File: src/rtl/xg_lsu_hs.sv
// xg_lsu_hs: load/store unit memory-stage handshake.
// Accepts one aligned load/store in IDLE, drives a registered memory request
// through BUSY until ack or timeout, then reports the result for one DONE cycle.
module xg_lsu_hs #(
   parameter int XLEN    = 32,
   parameter int ADDR_W  = 32,
   parameter int TIMEOUT = 255
) (
   input  logic                clk,
   input  logic                reset,
   input  logic                req_valid,
   input  logic                req_we,
   input  logic [1:0]          req_size,
   input  logic                req_unsigned,
   input  logic [ADDR_W-1:0]   req_addr,
   input  logic [XLEN-1:0]     req_wdata,
   output logic                stall,
   output logic [XLEN-1:0]     rdata,
   output logic                rdata_valid,
   output logic                misalign,
   output logic                bus_err,
   output logic                mem_req,
   output logic                mem_we,
   output logic [ADDR_W-1:0]   mem_addr,
   output logic [XLEN-1:0]     mem_wdata,
   output logic [XLEN/8-1:0]   mem_be,
   input  logic                mem_ack,
   input  logic [XLEN-1:0]     mem_rdata
);

   localparam int NB   = XLEN / 8;
   localparam int OFFW = $clog2(NB);
   localparam int CNTW = 16;

   typedef enum logic [1:0] {IDLE, BUSY, DONE} state_t;

   state_t              state, stateNext;
   logic [CNTW-1:0]     toCnt;
   logic                toHit;
   logic                errFlag;
   logic [1:0]          capSize;
   logic                capUns;
   logic [OFFW-1:0]     capOff;
   logic                badReq;
   logic [NB-1:0]       beNew;
   logic [XLEN-1:0]     wdataNew;
   logic [XLEN-1:0]     laneData;
   logic [XLEN-1:0]     loadRes;
   logic [XLEN-1:0]     rdataReg;
   logic                memReqReg, memWeReg;
   logic [ADDR_W-1:0]   memAddrReg;
   logic [XLEN-1:0]     memWdataReg;
   logic [NB-1:0]       memBeReg;

   assign toHit = (toCnt == CNTW'(TIMEOUT - 1));

   // Alignment check on the incoming request; dword is illegal on a 32-bit datapath
   always_comb begin
      badReq = 1'b0;
      case (req_size)
         2'b00:   badReq = 1'b0;
         2'b01:   badReq = req_addr[0];
         2'b10:   badReq = (req_addr[1:0] != 2'b00);
         default: badReq = (XLEN == 32) || (req_addr[2:0] != 3'b000);
      endcase
   end

   // Store lane placement: data replicated across all lanes, byte enables select the addressed lane(s)
   always_comb begin
      beNew    = '0;
      wdataNew = req_wdata;
      case (req_size)
         2'b00: begin
            beNew    = NB'(1) << req_addr[OFFW-1:0];
            wdataNew = {NB{req_wdata[7:0]}};
         end
         2'b01: begin
            beNew    = NB'(3) << req_addr[OFFW-1:0];
            wdataNew = {(NB/2){req_wdata[15:0]}};
         end
         2'b10: begin
            beNew    = NB'(15) << req_addr[OFFW-1:0];
            wdataNew = {(NB/4){req_wdata[31:0]}};
         end
         default: begin
            beNew    = '1;
            wdataNew = req_wdata;
         end
      endcase
   end

   // Load extraction: shift addressed lane down, then zero/sign-extend by captured size
   always_comb begin
      laneData = mem_rdata >> {capOff, 3'b000};
      loadRes  = laneData;
      case (capSize)
         2'b00:   loadRes = capUns ? XLEN'(laneData[7:0])  : XLEN'($signed(laneData[7:0]));
         2'b01:   loadRes = capUns ? XLEN'(laneData[15:0]) : XLEN'($signed(laneData[15:0]));
         2'b10:   loadRes = capUns ? XLEN'(laneData[31:0]) : XLEN'($signed(laneData[31:0]));
         default: loadRes = laneData;
      endcase
   end

   // Next-state and combinational handshake outputs
   always_comb begin
      stateNext = state;
      stall     = 1'b0;
      misalign  = 1'b0;
      case (state)
         IDLE: begin
            // reset gates the request so nothing looks accepted in the reset cycle
            if (req_valid && !reset) begin
               if (badReq) begin
                  misalign = 1'b1;
               end else begin
                  stall     = 1'b1;
                  stateNext = BUSY;
               end
            end
         end
         BUSY: begin
            stall = 1'b1;
            if (mem_ack || toHit) stateNext = DONE;
         end
         DONE:    stateNext = IDLE;
         default: stateNext = IDLE;
      endcase
   end

   // State register, request capture, timeout counter and result capture
   always_ff @(posedge clk) begin
      if (reset) begin
         state       <= IDLE;
         toCnt       <= '0;
         errFlag     <= 1'b0;
         rdataReg    <= '0;
         memReqReg   <= 1'b0;
         memWeReg    <= 1'b0;
         memBeReg    <= '0;
         memAddrReg  <= '0;
         memWdataReg <= '0;
         capSize     <= 2'b00;
         capUns      <= 1'b0;
         capOff      <= '0;
      end else begin
         state <= stateNext;
         case (state)
            IDLE: begin
               if (stateNext == BUSY) begin
                  memReqReg   <= 1'b1;
                  memWeReg    <= req_we;
                  memAddrReg  <= req_addr & ~ADDR_W'(NB - 1);
                  memWdataReg <= wdataNew;
                  memBeReg    <= beNew;
                  capSize     <= req_size;
                  capUns      <= req_unsigned;
                  capOff      <= req_addr[OFFW-1:0];
                  toCnt       <= '0;
                  errFlag     <= 1'b0;
               end
            end
            BUSY: begin
               if (mem_ack || toHit) begin
                  memReqReg <= 1'b0;
                  memWeReg  <= 1'b0;
                  memBeReg  <= '0;
                  errFlag   <= !mem_ack;
                  rdataReg  <= (mem_ack && !memWeReg) ? loadRes : '0;
               end else begin
                  toCnt <= toCnt + 1'b1;
               end
            end
            default: ;
         endcase
      end
   end

   assign rdata       = rdataReg;
   assign rdata_valid = (state == DONE);
   assign bus_err     = (state == DONE) && errFlag;
   assign mem_req     = memReqReg;
   assign mem_we      = memWeReg;
   assign mem_addr    = memAddrReg;
   assign mem_wdata   = memWdataReg;
   assign mem_be      = memBeReg;

endmodule

File: config.mk
export PLATFORM = asap7
export DESIGN_NAME = xg_lsu_hs
export DESIGN_NICKNAME = d
export VERILOG_FILES = /design/src/rtl/xg_lsu_hs.sv
export SDC_FILE = /design/constraint.sdc
export NUM_CORES = 1
export LEC_CHECK = 0
export BUFFER_PORTS_ARGS = -buffer_cell BUFx4_ASAP7_75t_R
export CAP_MARGIN = 10
export CORE_AREA = 1 1 15 15.2
export CORNER = BC
export CTS_CLUSTER_SIZE = 40
export DETAILED_ROUTE_END_ITERATION = 8
export DIE_AREA = 0 0 16 16.2
export PLACE_DENSITY = 0.82
export SKIP_CTS_REPAIR_TIMING = 1
export SYNTH_ARGS = -nofsm -noshare
export SYNTH_HDL_FRONTEND = slang
export SYNTH_SLANG_ARGS = --single-unit
File: constraint.sdc
# times in ps, capacitances in fF
create_clock -name clk -period 230 [get_ports clk]
set_input_delay 23 -clock clk [delete_from_list [all_inputs] [get_ports clk]]
set_output_delay 23 -clock clk [all_outputs]
set_load 0.5 [all_outputs]
==> results of run 1 <==
layout by cell type (no fill, tap or decap), drive strengths merged, types with 10 or more instances in the layout:
cell type,instances
BUF,377
AOI21,29
AND2,52
OA21,13
DFFHQN,124
OR2,21
OA211,83
OAI21,10
OAI22,25
INV,124
OR3,11
AO21,114
NAND2,31
area by class of cell:
class | count | area [µm²]
inverters | 124 | 5.424
tie cells | 2 | 0.08748
well taps | 104 | 3.033
multi-input cells | 442 | 45.65
fillers | 952 | 67.16
clock buffers | 32 | 5.905
repair buffers | 345 | 32.18
flip-flops and latches | 124 | 36.17
kinds of logic (layout without fill, tap and decap cells):
logic type	after synthesis	after routing	synth area share
compound gates	292	292	0.3480
buf+inv	181	501	0.1056
simple gates	148	148	0.1470
flops	124	124	0.3955
xor+xnor	2	2	0.003508
other cells	1	2	0.0004784
state kept, by name, summed over array words and instances, names as in the netlist:
| name | count |
|---|---|
| mem_wdata | 32 |
| errFlag | 1 |
| mem_be | 4 |
| mem_addr | 30 |
| capUns | 1 |
| toCnt | 16 |
| state | 2 |
| capSize | 2 |
| rdata | 32 |
| capOff | 2 |
| mem_we | 1 |
| mem_req | 1 |
per-layer routing:
metal,part of all wire,track usage,wire length [µm]
M7,0,0,0
M6,0,0,0
M5,0.070,0.05844,166
M4,0.082,0.03571,195
M3,0.48,0.1838,1142
M2,0.37,0.2292,879
how the worst max path moves through the flow:
stage	from	slack, ps	end
2_1_floorplan	toCnt[0]	0.5	toCnt[15]
3_3_place_gp	toCnt[4]	13	toCnt[15]
3_5_place_dp	toCnt[4]	12	toCnt[15]
4_1_cts	state[0]	-30	misalign
5_1_grt	state[0]	2	stall
6_report	state[0]	6	mem_wdata[5]
power groups by stage:
stage	registers, mW	logic [mW]	clock network [mW]
2_1_floorplan	0.897	0.276	0
3_3_place_gp	0.899	0.420	0
3_5_place_dp	0.899	0.422	0
4_1_cts	0.876	0.423	1.03
5_1_grt	0.876	0.488	1.06
6_report	0.875	0.471	1.02
synth_stat cells, types with 5 or more instances:
library cell          instances
BUFx2_ASAP7_75t_R            52
DFFHQNx1_ASAP7_75t_R        124
BUFx3_ASAP7_75t_R             5
INVx1_ASAP7_75t_R           124
NAND2x1_ASAP7_75t_R          31
OA211x2_ASAP7_75t_R          83
AOI21x1_ASAP7_75t_R          29
OAI22x1_ASAP7_75t_R          25
AND2x2_ASAP7_75t_R           52
AO22x1_ASAP7_75t_R            7
AO221x1_ASAP7_75t_R           8
OR2x2_ASAP7_75t_R            19
OR4x1_ASAP7_75t_R             8
OAI21x1_ASAP7_75t_R          10
OR5x1_ASAP7_75t_R             6
AO21x1_ASAP7_75t_R          114
OR3x1_ASAP7_75t_R             9
OA21x2_ASAP7_75t_R           13
NOR2x1_ASAP7_75t_R            8
AND3x1_ASAP7_75t_R            8
through the flow:
step / hold WS (ps) / setup WS, ps / TNS [ps] / utilization
2_1_floorplan: 27.24 / 0.5163 / 0 / -
3_3_place_gp: 35.17 / 13.03 / 0 / 0.5835
3_5_place_dp: 35.36 / 11.67 / 0 / 0.5835
4_1_cts: -18.16 / -30.35 / -55.07 / 0.6137
5_1_grt: -0.01970 / 2.343 / 0 / 0.6567
6_report: 2.353 / 6.419 / 0 / 0.6567
worst min-delay path: stages:
cell and delay (ps):
BUFx2_ASAP7_75t_R 11, BUFx4_ASAP7_75t_R 19, OA211x2_ASAP7_75t_R 22
==> results.rst, run 1 <==
.. list-table::
   :header-rows: 1

   * - Metric
     - Value
   * - Number of inserted diodes
     - 0
   * - Count of pins on the block boundary
     - 210
   * - Die W
     - 16 µm
   * - Total CTS buffers
     - 17
   * - Wirelength per Cell
     - a little over 2 µm
   * - Clock tree from TritonCTS
     - done
   * - Count of buffer and inverter cells on the critical path
     - 2
   * - Ratio of cells with drive above 1 in the final layout
     - 0.5182
   * - Cell type with the largest total area after synthesis
     - DFFHQNx1_ASAP7_75t_R
   * - Worst-Skew Late Latency
     - around 62 ps
   * - Cell area reported after detailed placement
     - between 100 and 150 µm²
   * - Setup repair after global routing missed its margin
     - no
   * - Total standard cell area after synthesis
     - roughly 90 µm²
   * - Unique cell type count in the Yosys netlist
     - 29
   * - Worst-path clk slew
     - 11 ps
   * - Largest net degree at the start of global routing
     - 83
   * - Top cell family by delay on the critical path
     - simple AND/OR/NAND/NOR gates
   * - Initial Util
     - 0.4674
   * - First-pass DRT Iterations
     - 4
   * - Layout-stage area growth over the synthesis result
     - 40.49%
   * - Worst Hold Launch
     - req_wdata[1]
   * - Count of input and output buffers
     - 207
   * - Status
     - complete, no violations
   * - Wire length of the first global-routing pass
     - between 3000 and 4000 µm
   * - Std cell rows
     - 52
   * - Part of the power in combinational logic
     - 0.199
   * - Count of mapped cells out of synthesis
     - 748
   * - Power per unit of standard cell area
     - 18450 mW/mm²
   * - Endpoint of the worst-slack reg-to-reg timing path
     - mem_wdata[5]
   * - Proportion of netlist area held by the largest area contributor
     - 0.3955
   * - Synth Area per Inst
     - about 0.12 µm²
   * - Drt via density
     - 6.829
   * - Count of nets after finishing
     - 1160
   * - Flop-to-flop setup slack
     - 6 ps
   * - Overflow left after global routing
     - 0
   * - Hold violation count in the final report
     - 0
   * - Final number of max-transition violations
     - 0
   * - Time the worst path needs with I/O delays and setup
     - 223.6 ps
   * - Design Power
     - 2.370 mW
   * - Switch Pwr
     - 549.4 µW
   * - Slowest stage delay, CP
     - 47 ps
   * - Startpoint kind of the worst setup timing path
     - register
   * - Die Y-Extent
     - 16.20 µm
   * - Max-cap violation count
     - 0
   * - DRT iter0 DRCs
     - 191
   * - DRC violations left
     - 0
   * - Slew Limit Headroom
     - 0.5919
   * - Least-Margin Pin Slew
     - 130.6 ps
   * - Cells taking the most area after synthesis
     - DFFHQNx1_ASAP7_75t_R, AO21x1_ASAP7_75t_R, OA211x2_ASAP7_75t_R
   * - Root cell of the clock tree
     - BUFx4_ASAP7_75t_R
   * - Fraction of power consumed by the clock network
     - 0.432
   * - Cell area after layout
     - 128.5 µm²
   * - CP Depth
     - 5
   * - Static leakage
     - about 86 nW
   * - Overall via count from detail_route
     - 8010
   * - Via count of the first global-routing pass
     - 6938
   * - Period utilisation layout
     - 0.9721
   * - Hold-critical path depth
     - 3
   * - Data required time of the worst path
     - between 200 and 300 ps
   * - Critical path class
     - register to register
   * - Die area
     - 259.2 µm²
   * - Total core area
     - 195.6 µm²
   * - Switching share of power
     - 0.2318
   * - Highest ir drop seen on vdd
     - 6005 µV
   * - Final std cells w/o fill
     - 1173
   * - Number of warnings issued by yosys
     - 1
   * - Worst reg-to-reg path cell count
     - 5
   * - Weighted congestion reported at the end of routability-driven placement
     - 0.5453
   * - Async set-or-reset flop fraction in the synthesized netlist
     - 0
   * - Critical Path Slowest Stage Cell
     - OA211x2_ASAP7_75t_R
   * - Arrival @ worst endpoint
     - 283 ps
   * - Total number of clock tree sinks
     - 124
   * - Internal power of the cells
     - 1.820 mW
   * - Ys flop type
     - DFFHQNx1_ASAP7_75t_R
   * - Number of antenna-violating nets in the routed design
     - 0
   * - Setup-failing EPs final
     - 0
   * - Setup Skew
     - roughly 5.2 ps
   * - RR Startpoint
     - state[0]
   * - Class of the most critical hold timing path
     - input pin to register
   * - Power share of the sequential group
     - 0.369
   * - Total detailed-routing wirelength
     - 2383 µm
   * - Worst path cell trace
     - AND4x2, BUFx3, NAND2x2, BUFx6f, OA211x2
   * - Flops & latches, synth
     - 124
   * - Fraction of the yosys area taken by sequential cells
     - 0.3955
   * - Highest Clock Rate
     - 4473 MHz
   * - Placed cells
     - 1030
   * - Estimated wirelength of the detail-placed design
     - about 1600 µm
   * - Maximum clock path buffer count
     - 2
   * - Nature of the critical path endpoint
     - register
   * - Endpoint of the worst hold-timing path
     - mem_wdata[1]
   * - CP max FO
     - 63
   * - CTS H-tree lvls
     - 4
   * - Total track usage
     - 0.1026
No activity file was read; power rests on OpenSTA's default activity.
==> run 2: changes to the inputs <==
- SETUP_SLACK_MARGIN: default -> 10.0
==> run 2 against run 1 <==
Compared with the run above: clock skew shrank 1.8 ps; final area is 0.57% higher; power up 2.4%; flip-flop and latch count unchanged; fmax is 3.6% higher; largest power group unchanged; sequential power hardly changed; setup slack better by 7.8 ps.
==> results.rst, run 2 (synthesis results as in run 1) <==
.. list-table::
   :header-rows: 1

   * - Metric
     - Value
   * - M3 GRT Util
     - 0.1958 (+0.01197)
   * - Estimated wirelength of the detail-placed design
     - 1657 µm (+1.1%)
   * - Commonest non-fill, non-tap cell in the layout
     - BUFx4_ASAP7_75t_R
   * - Drt via density
     - 6.952 (+1.8%)
   * - Top cell family by delay on the critical path
     - flip-flops
   * - Worst path cell trace
     - AND4x2, BUFx16f, OA211x2, BUFx6f
   * - CTS H-tree lvls
     - 4 (unchanged)
   * - DRC violations left
     - 0 (unchanged)
   * - Setup Skew
     - 3.377 ps (-1.829 ps)
   * - Worst-path clk slew
     - 11 ps (about the same)
   * - Class of the most critical hold timing path
     - input pin to register
   * - Placed cells
     - 1030 (unchanged)
   * - Fill cell instance count of the final layout
     - 928 (-2.5%)
   * - Number of inserted diodes
     - 0 (unchanged)
   * - CP max FO
     - 4 (-94%)
   * - Die Y-Extent
     - 16.20 µm (unchanged)
   * - Highest Clock Rate
     - 4634 MHz (+3.6%)
   * - Root cell of the clock tree
     - BUFx4_ASAP7_75t_R
   * - GR peak layer
     - M2
   * - Highest ir drop seen on vdd
     - 6789 µV (+13%)
   * - Setup repair after global routing missed its margin
     - no
   * - Total number of clock tree sinks
     - 124 (unchanged)
   * - Design Power
     - 2.427 mW (+2.4%)
   * - Count of pins on the block boundary
     - 210 (unchanged)
   * - Setup slack at placement
     - 13.23 ps (+1.559 ps)
   * - RR Startpoint
     - toCnt[3]
   * - Number of antenna-violating nets in the routed design
     - 0 (unchanged)
   * - Final std cells w/o fill
     - 1176 (+0.26%)
   * - Wire length of the first global-routing pass
     - 3451 µm (-0.12%)
   * - Setup-failing EPs final
     - 0 (unchanged)
   * - Critical path class
     - register to primary output
   * - Std cell rows
     - 52 (unchanged)
   * - Maximum clock path buffer count
     - 2 (unchanged)
   * - Final number of max-transition violations
     - 0 (unchanged)
   * - Hold-critical path depth
     - 5 (+2)
   * - Arrival @ worst endpoint
     - 193 ps (-91 ps)
   * - Status
     - complete, no violations
   * - Initial Util
     - 0.4674 (unchanged)
   * - Count of input and output buffers
     - 207 (unchanged)
   * - Power per unit of standard cell area
     - 18790 mW/mm² (+1.8%)
   * - Total track usage
     - 0.1030 (+0.0004359)
   * - Commonest non-fill, non-tap cells in the layout
     - BUFx4_ASAP7_75t_R, INVx1_ASAP7_75t_R, DFFHQNx1_ASAP7_75t_R, AO21x1_ASAP7_75t_R, BUFx2_ASAP7_75t_R
   * - Die area
     - 259.2 µm² (unchanged)
   * - Endpoint of the worst hold-timing path
     - mem_be[2]
   * - Nature of the critical path endpoint
     - primary output
   * - Static leakage
     - 87.12 nW (+1.1%)
   * - Fin worst setup slack
     - 14.21 ps (+7.794 ps)
   * - First-pass DRT Iterations
     - 4 (unchanged)
   * - Ratio of cells with drive above 1 in the final layout
     - 0.5196 (+0.001348)
   * - Max-cap violation count
     - 0 (unchanged)
   * - Layout-stage area growth over the synthesis result
     - 41.29%
   * - Weighted congestion reported at the end of routability-driven placement
     - 0.5573 (+2.2%)
   * - Setup TNS
     - 0 ps (unchanged)
   * - Clock tree from TritonCTS
     - done
   * - M2 Resource Use GR
     - 0.2278 (-0.001385)
   * - Total core area
     - 195.6 µm² (unchanged)
   * - Count of nets after finishing
     - 1163 (+0.26%)
   * - Flop-to-flop setup slack
     - 19 ps (+12 ps)
   * - Critical Path Slowest Stage Cell
     - DFFHQNx1_ASAP7_75t_R
   * - Hold violation count in the final report
     - 0 (unchanged)
   * - Slew Limit Headroom
     - 0.5718 (-0.02008)
   * - Count of buffer and inverter cells on the critical path
     - 2 (unchanged)
   * - Overflow left after global routing
     - 0 (unchanged)
   * - Via count of the first global-routing pass
     - 6920 (-0.26%)
   * - Least-Margin Pin Slew
     - 137.0 ps (+6.425 ps)
   * - Slowest stage delay, CP
     - 42 ps (-5 ps)
   * - Worst reg-to-reg path cell count
     - 6 (+1)
   * - Data required time of the worst path
     - 207 ps (-83 ps)
   * - Worst Hold Launch
     - req_addr[0]
   * - Time the worst path needs with I/O delays and setup
     - 215.8 ps (-7.794 ps)
   * - Startpoint kind of the worst setup timing path
     - register
   * - Routing usage on M4
     - 0.03287 (-0.002839)
   * - Largest net degree at the start of global routing
     - 83 (unchanged)
   * - Die W
     - 16 µm (unchanged)
   * - Overall via count from detail_route
     - 8176 (+2.1%)
   * - DRT iter0 DRCs
     - 193 (+1.0%)
   * - Total detailed-routing wirelength
     - 2481 µm (+4.1%)
   * - Endpoint of the worst-slack reg-to-reg timing path
     - toCnt[15]
   * - Worst-Skew Late Latency
     - 61 ps (about the same)
   * - Period utilisation layout
     - 0.9382 (-0.03389)
   * - Wirelength per Cell
     - 2.110 µm (+3.8%)
   * - Fraction of the core area covered by cells at the end of the flow
     - 0.6604 (+0.003726)
   * - Total CTS buffers
     - 17 (unchanged)
[run 2: worst max path at each step]
stage	from	end	slack [ps]	cells past startpoint
2_1_floorplan	toCnt[0]	toCnt[15]	4	6
3_5_place_dp	toCnt[3]	toCnt[15]	13	6
4_1_cts	state[0]	misalign	-19	4
3_3_place_gp	toCnt[2]	toCnt[15]	15	6
5_1_grt	state[0]	misalign	9	4
6_report	state[0]	misalign	14	4
[run 2: stage by stage]
stage	hold slack, ps	instance area (µm²)
2_1_floorplan	27.24	91.50
3_3_place_gp	35.19	114.2
3_5_place_dp	35.34	114.2
4_1_cts	-19.79	120.3
5_1_grt	0.1219	129.2
6_report	1.098	129.2
[run 2: where the power goes]
| part | internal (mW) | switching (mW) |
|---|---|---|
| logic | 0.273 | 0.202 |
| registers | 0.861 | 0.0138 |
| clock network | 0.714 | 0.362 |
| total | 1.85 | 0.578 |
[run 2: layer usage]
metal / wire length (µm) / up-vias
M7: 0 / -
M3: 1177 / 615
M6: 0 / 0
M2: 863 / 4203
M5: 179 / 2
M4: 260 / 177
M1: - / 3179
[run 2: cell type report]
cell class                 instances  area, µm²  area share
tie                                2    0.08748   0.0006772
clock inverter                     5     0.3937    0.003047
sequential                       124      36.17      0.2800
tap                              104      3.033     0.02348
clock buffer                      27      5.759     0.04458
timing repair buffer             348      32.66      0.2528
multi-input combinational        442      45.65      0.3534
inverter                         124      5.424     0.04199
[run 2: worst reg2reg max path: stages (launching register included)]
cell                  delay, ps
DFFHQNx2_ASAP7_75t_R         47
OR5x1_ASAP7_75t_R            37
OR4x1_ASAP7_75t_R            29
OR5x1_ASAP7_75t_R            36
OR2x2_ASAP7_75t_R            20
OR4x1_ASAP7_75t_R            26
OAI21x1_ASAP7_75t_R           7
==> run 3: changes to the inputs <==
- CORE_AREA: 1 1 15 15.2 -> 1 1 14.4 14.6
- DIE_AREA: 0 0 16 16.2 -> 0 0 15.4 15.6
- PLACE_DENSITY: 0.82 -> 0.85
- clock period: 230 -> 240 ps (I/O delays scaled with it)
==> run 3 against run 2 <==
Compared with the run above: global-route usage increased by 0.71 points; cell count decreased by 1.5%; setup slack improved by 1.6 ps; critical endpoint unchanged.
==> results.rst, run 3 (synthesis results as in run 1) <==
.. list-table::
   :header-rows: 1

   * - Metric
     - Value
   * - Die W
     - 15.40 µm (-3.7%)
   * - Slew Limit Headroom
     - 0.5634 (-0.008426)
   * - Status
     - complete, no violations
   * - CTS H-tree lvls
     - 4 (unchanged)
   * - Ratio of cells with drive above 1 in the final layout
     - 0.5132 (-0.006357)
   * - Drt via density
     - 6.959 (+0.10%)
   * - Setup-failing EPs final
     - 0 (unchanged)
   * - Data required time of the worst path
     - 216 ps (+9 ps)
   * - Fill cell instance count of the final layout
     - 877 (-5.5%)
   * - Cell area reported after detailed placement
     - 113.7 µm² (-0.38%)
   * - Worst setup path startpoint
     - state[0]
   * - Initial Util
     - 0.5078 (+0.04035)
   * - Total detailed-routing wirelength
     - 2377 µm (-4.2%)
   * - Count of nets after finishing
     - 1149 (-1.2%)
   * - Worst-path clk slew
     - 11 ps (about the same)
   * - Period utilisation layout
     - 0.9340
   * - Total track usage
     - 0.1101 (+0.007122)
   * - Total CTS buffers
     - 17 (unchanged)
   * - Std cell rows
     - 50 (-3.8%)
   * - Least-Margin Pin Slew
     - 139.7 ps (+2.696 ps)
   * - Commonest non-fill, non-tap cell in the layout
     - BUFx4_ASAP7_75t_R
   * - DRC violations left
     - 0 (unchanged)
   * - First-pass DRT Iterations
     - 4 (unchanged)
   * - Nature of the critical path endpoint
     - primary output
   * - Commonest non-fill, non-tap cells in the layout
     - BUFx4_ASAP7_75t_R, INVx1_ASAP7_75t_R, DFFHQNx1_ASAP7_75t_R, AO21x1_ASAP7_75t_R, BUFx2_ASAP7_75t_R
   * - Critical path class
     - register to primary output
   * - Arrival @ worst endpoint
     - 200 ps (+7 ps)
   * - Die area
     - 240.2 µm² (-7.3%)
   * - M2 Wirelength
     - 820 µm (-5.0%)
   * - CP max FO
     - 5 (+1)
   * - Setup Skew
     - 3.644 ps (+0.2677 ps)
   * - Max-cap violation count
     - 0 (unchanged)
   * - Layout-stage area growth over the synthesis result
     - 38.91%
   * - Routed length on M3
     - 1153 µm (-2.0%)
   * - Total core area
     - 180.1 µm² (-7.9%)
   * - Setup TNS
     - 0 ps (unchanged)
   * - Maximum clock path buffer count
     - 2 (unchanged)
   * - Power per unit of standard cell area
     - 17150 mW/mm² (-8.7%)
   * - Die Y-Extent
     - 15.60 µm (-3.7%)
   * - Multi-input combinational cell area
     - 45.65 µm² (unchanged)
   * - Wire length of the first global-routing pass
     - 3448 µm (about the same)
   * - Cell area after layout
     - 127.0 µm² (-1.7%)
   * - Number of antenna-violating nets in the routed design
     - 0 (unchanged)
   * - Final number of max-transition violations
     - 0 (unchanged)
   * - Highest ir drop seen on vdd
     - 6619 µV (-2.5%)
   * - M4 wire length
     - 245 µm (-5.8%)
   * - Worst-Skew Late Latency
     - 60 ps (about the same)
   * - Count of input and output buffers
     - 207 (unchanged)
   * - Time the worst path needs with I/O delays and setup
     - 224.2 ps
   * - Number of inserted diodes
     - 0 (unchanged)
   * - Wirelength per Cell
     - 2.053 µm (-2.7%)
   * - Via count of the first global-routing pass
     - 6935 (+0.22%)
   * - Overall via count from detail_route
     - 8059 (-1.4%)
   * - Clock tree from TritonCTS
     - done
   * - Hold-critical path depth
     - 3 (-2)
   * - Worst reg-to-reg path cell count
     - 6 (unchanged)
   * - RR Startpoint
     - toCnt[4]
   * - Estimated wirelength of the detail-placed design
     - 1627 µm (-1.8%)
   * - Weighted congestion reported at the end of routability-driven placement
     - 0.5425 (-2.7%)
   * - Startpoint kind of the worst setup timing path
     - register
   * - Static leakage
     - 85.07 nW (-2.4%)
   * - Setup repair after global routing missed its margin
     - no
   * - Hold violation count in the final report
     - 0 (unchanged)
   * - Root cell of the clock tree
     - BUFx4_ASAP7_75t_R
   * - Worst Hold Launch
     - req_wdata[2]
   * - Design Power
     - 2.178 mW (-10%)
   * - Overflow left after global routing
     - 0 (unchanged)
   * - DRT iter0 DRCs
     - 228 (+18%)
   * - Count of pins on the block boundary
     - 210 (unchanged)
   * - Area used by sequential logic in the layout
     - 36.17 µm² (unchanged)
   * - Largest net degree at the start of global routing
     - 83 (unchanged)
   * - Highest Clock Rate
     - 4461 MHz
   * - Total number of clock tree sinks
     - 124 (unchanged)
   * - Class of the most critical hold timing path
     - input pin to register
==> run 3: path summary, 6_finish.rpt <==
path | end | slack, ps
hold / removal | mem_wdata[2] | 3
setup / recovery | misalign | 16
hold reg to reg | rdata[19] | 36
setup reg to reg | toCnt[15] | 22
==> run 3: layer usage <==
layer,part of all wire,track usage
M2,0.34,0.2464
M5,0.066,0.05207
M6,0,0
M3,0.49,0.2114
M4,0.10,0.03043
M7,0,0
==> run 3: power breakdown <==
part | switching, mW | internal, mW
logic | 0.191 | 0.258
registers | 0.0129 | 0.826
clock network | 0.319 | 0.570
total | 0.523 | 1.65
==> run 3: area by class of cell <==
type,instances,area share
Multi-Input combinational cell,442,0.3594
Timing Repair Buffer,334,0.2478
Tap cell,100,0.02296
Tie cell,2,0.0006888
Sequential cell,124,0.2848
Inverter,124,0.04270
Clock buffer,29,0.03983
Clock inverter,3,0.001722
==> run 3: through the flow <==
step,hold WS [ps],setup slack [ps],std cells,utilization
global placement,35.15,25.07,1023,0.6317
CTS,-16.64,-23.48,1055,0.6610
floorplan,28.24,10.52,749,-
finish,3.177,15.83,1158,0.7053
global route,-0.07486,10.84,1158,0.7053
detailed placement,35.38,22.31,1023,0.6317
==> run 3: critical path, stage by stage, from the launching register on <==
cell                  delay (ps)
DFFHQNx2_ASAP7_75t_R          48
AND4x2_ASAP7_75t_R            36
BUFx16f_ASAP7_75t_R           18
OA211x2_ASAP7_75t_R           19
BUFx4_ASAP7_75t_R             17
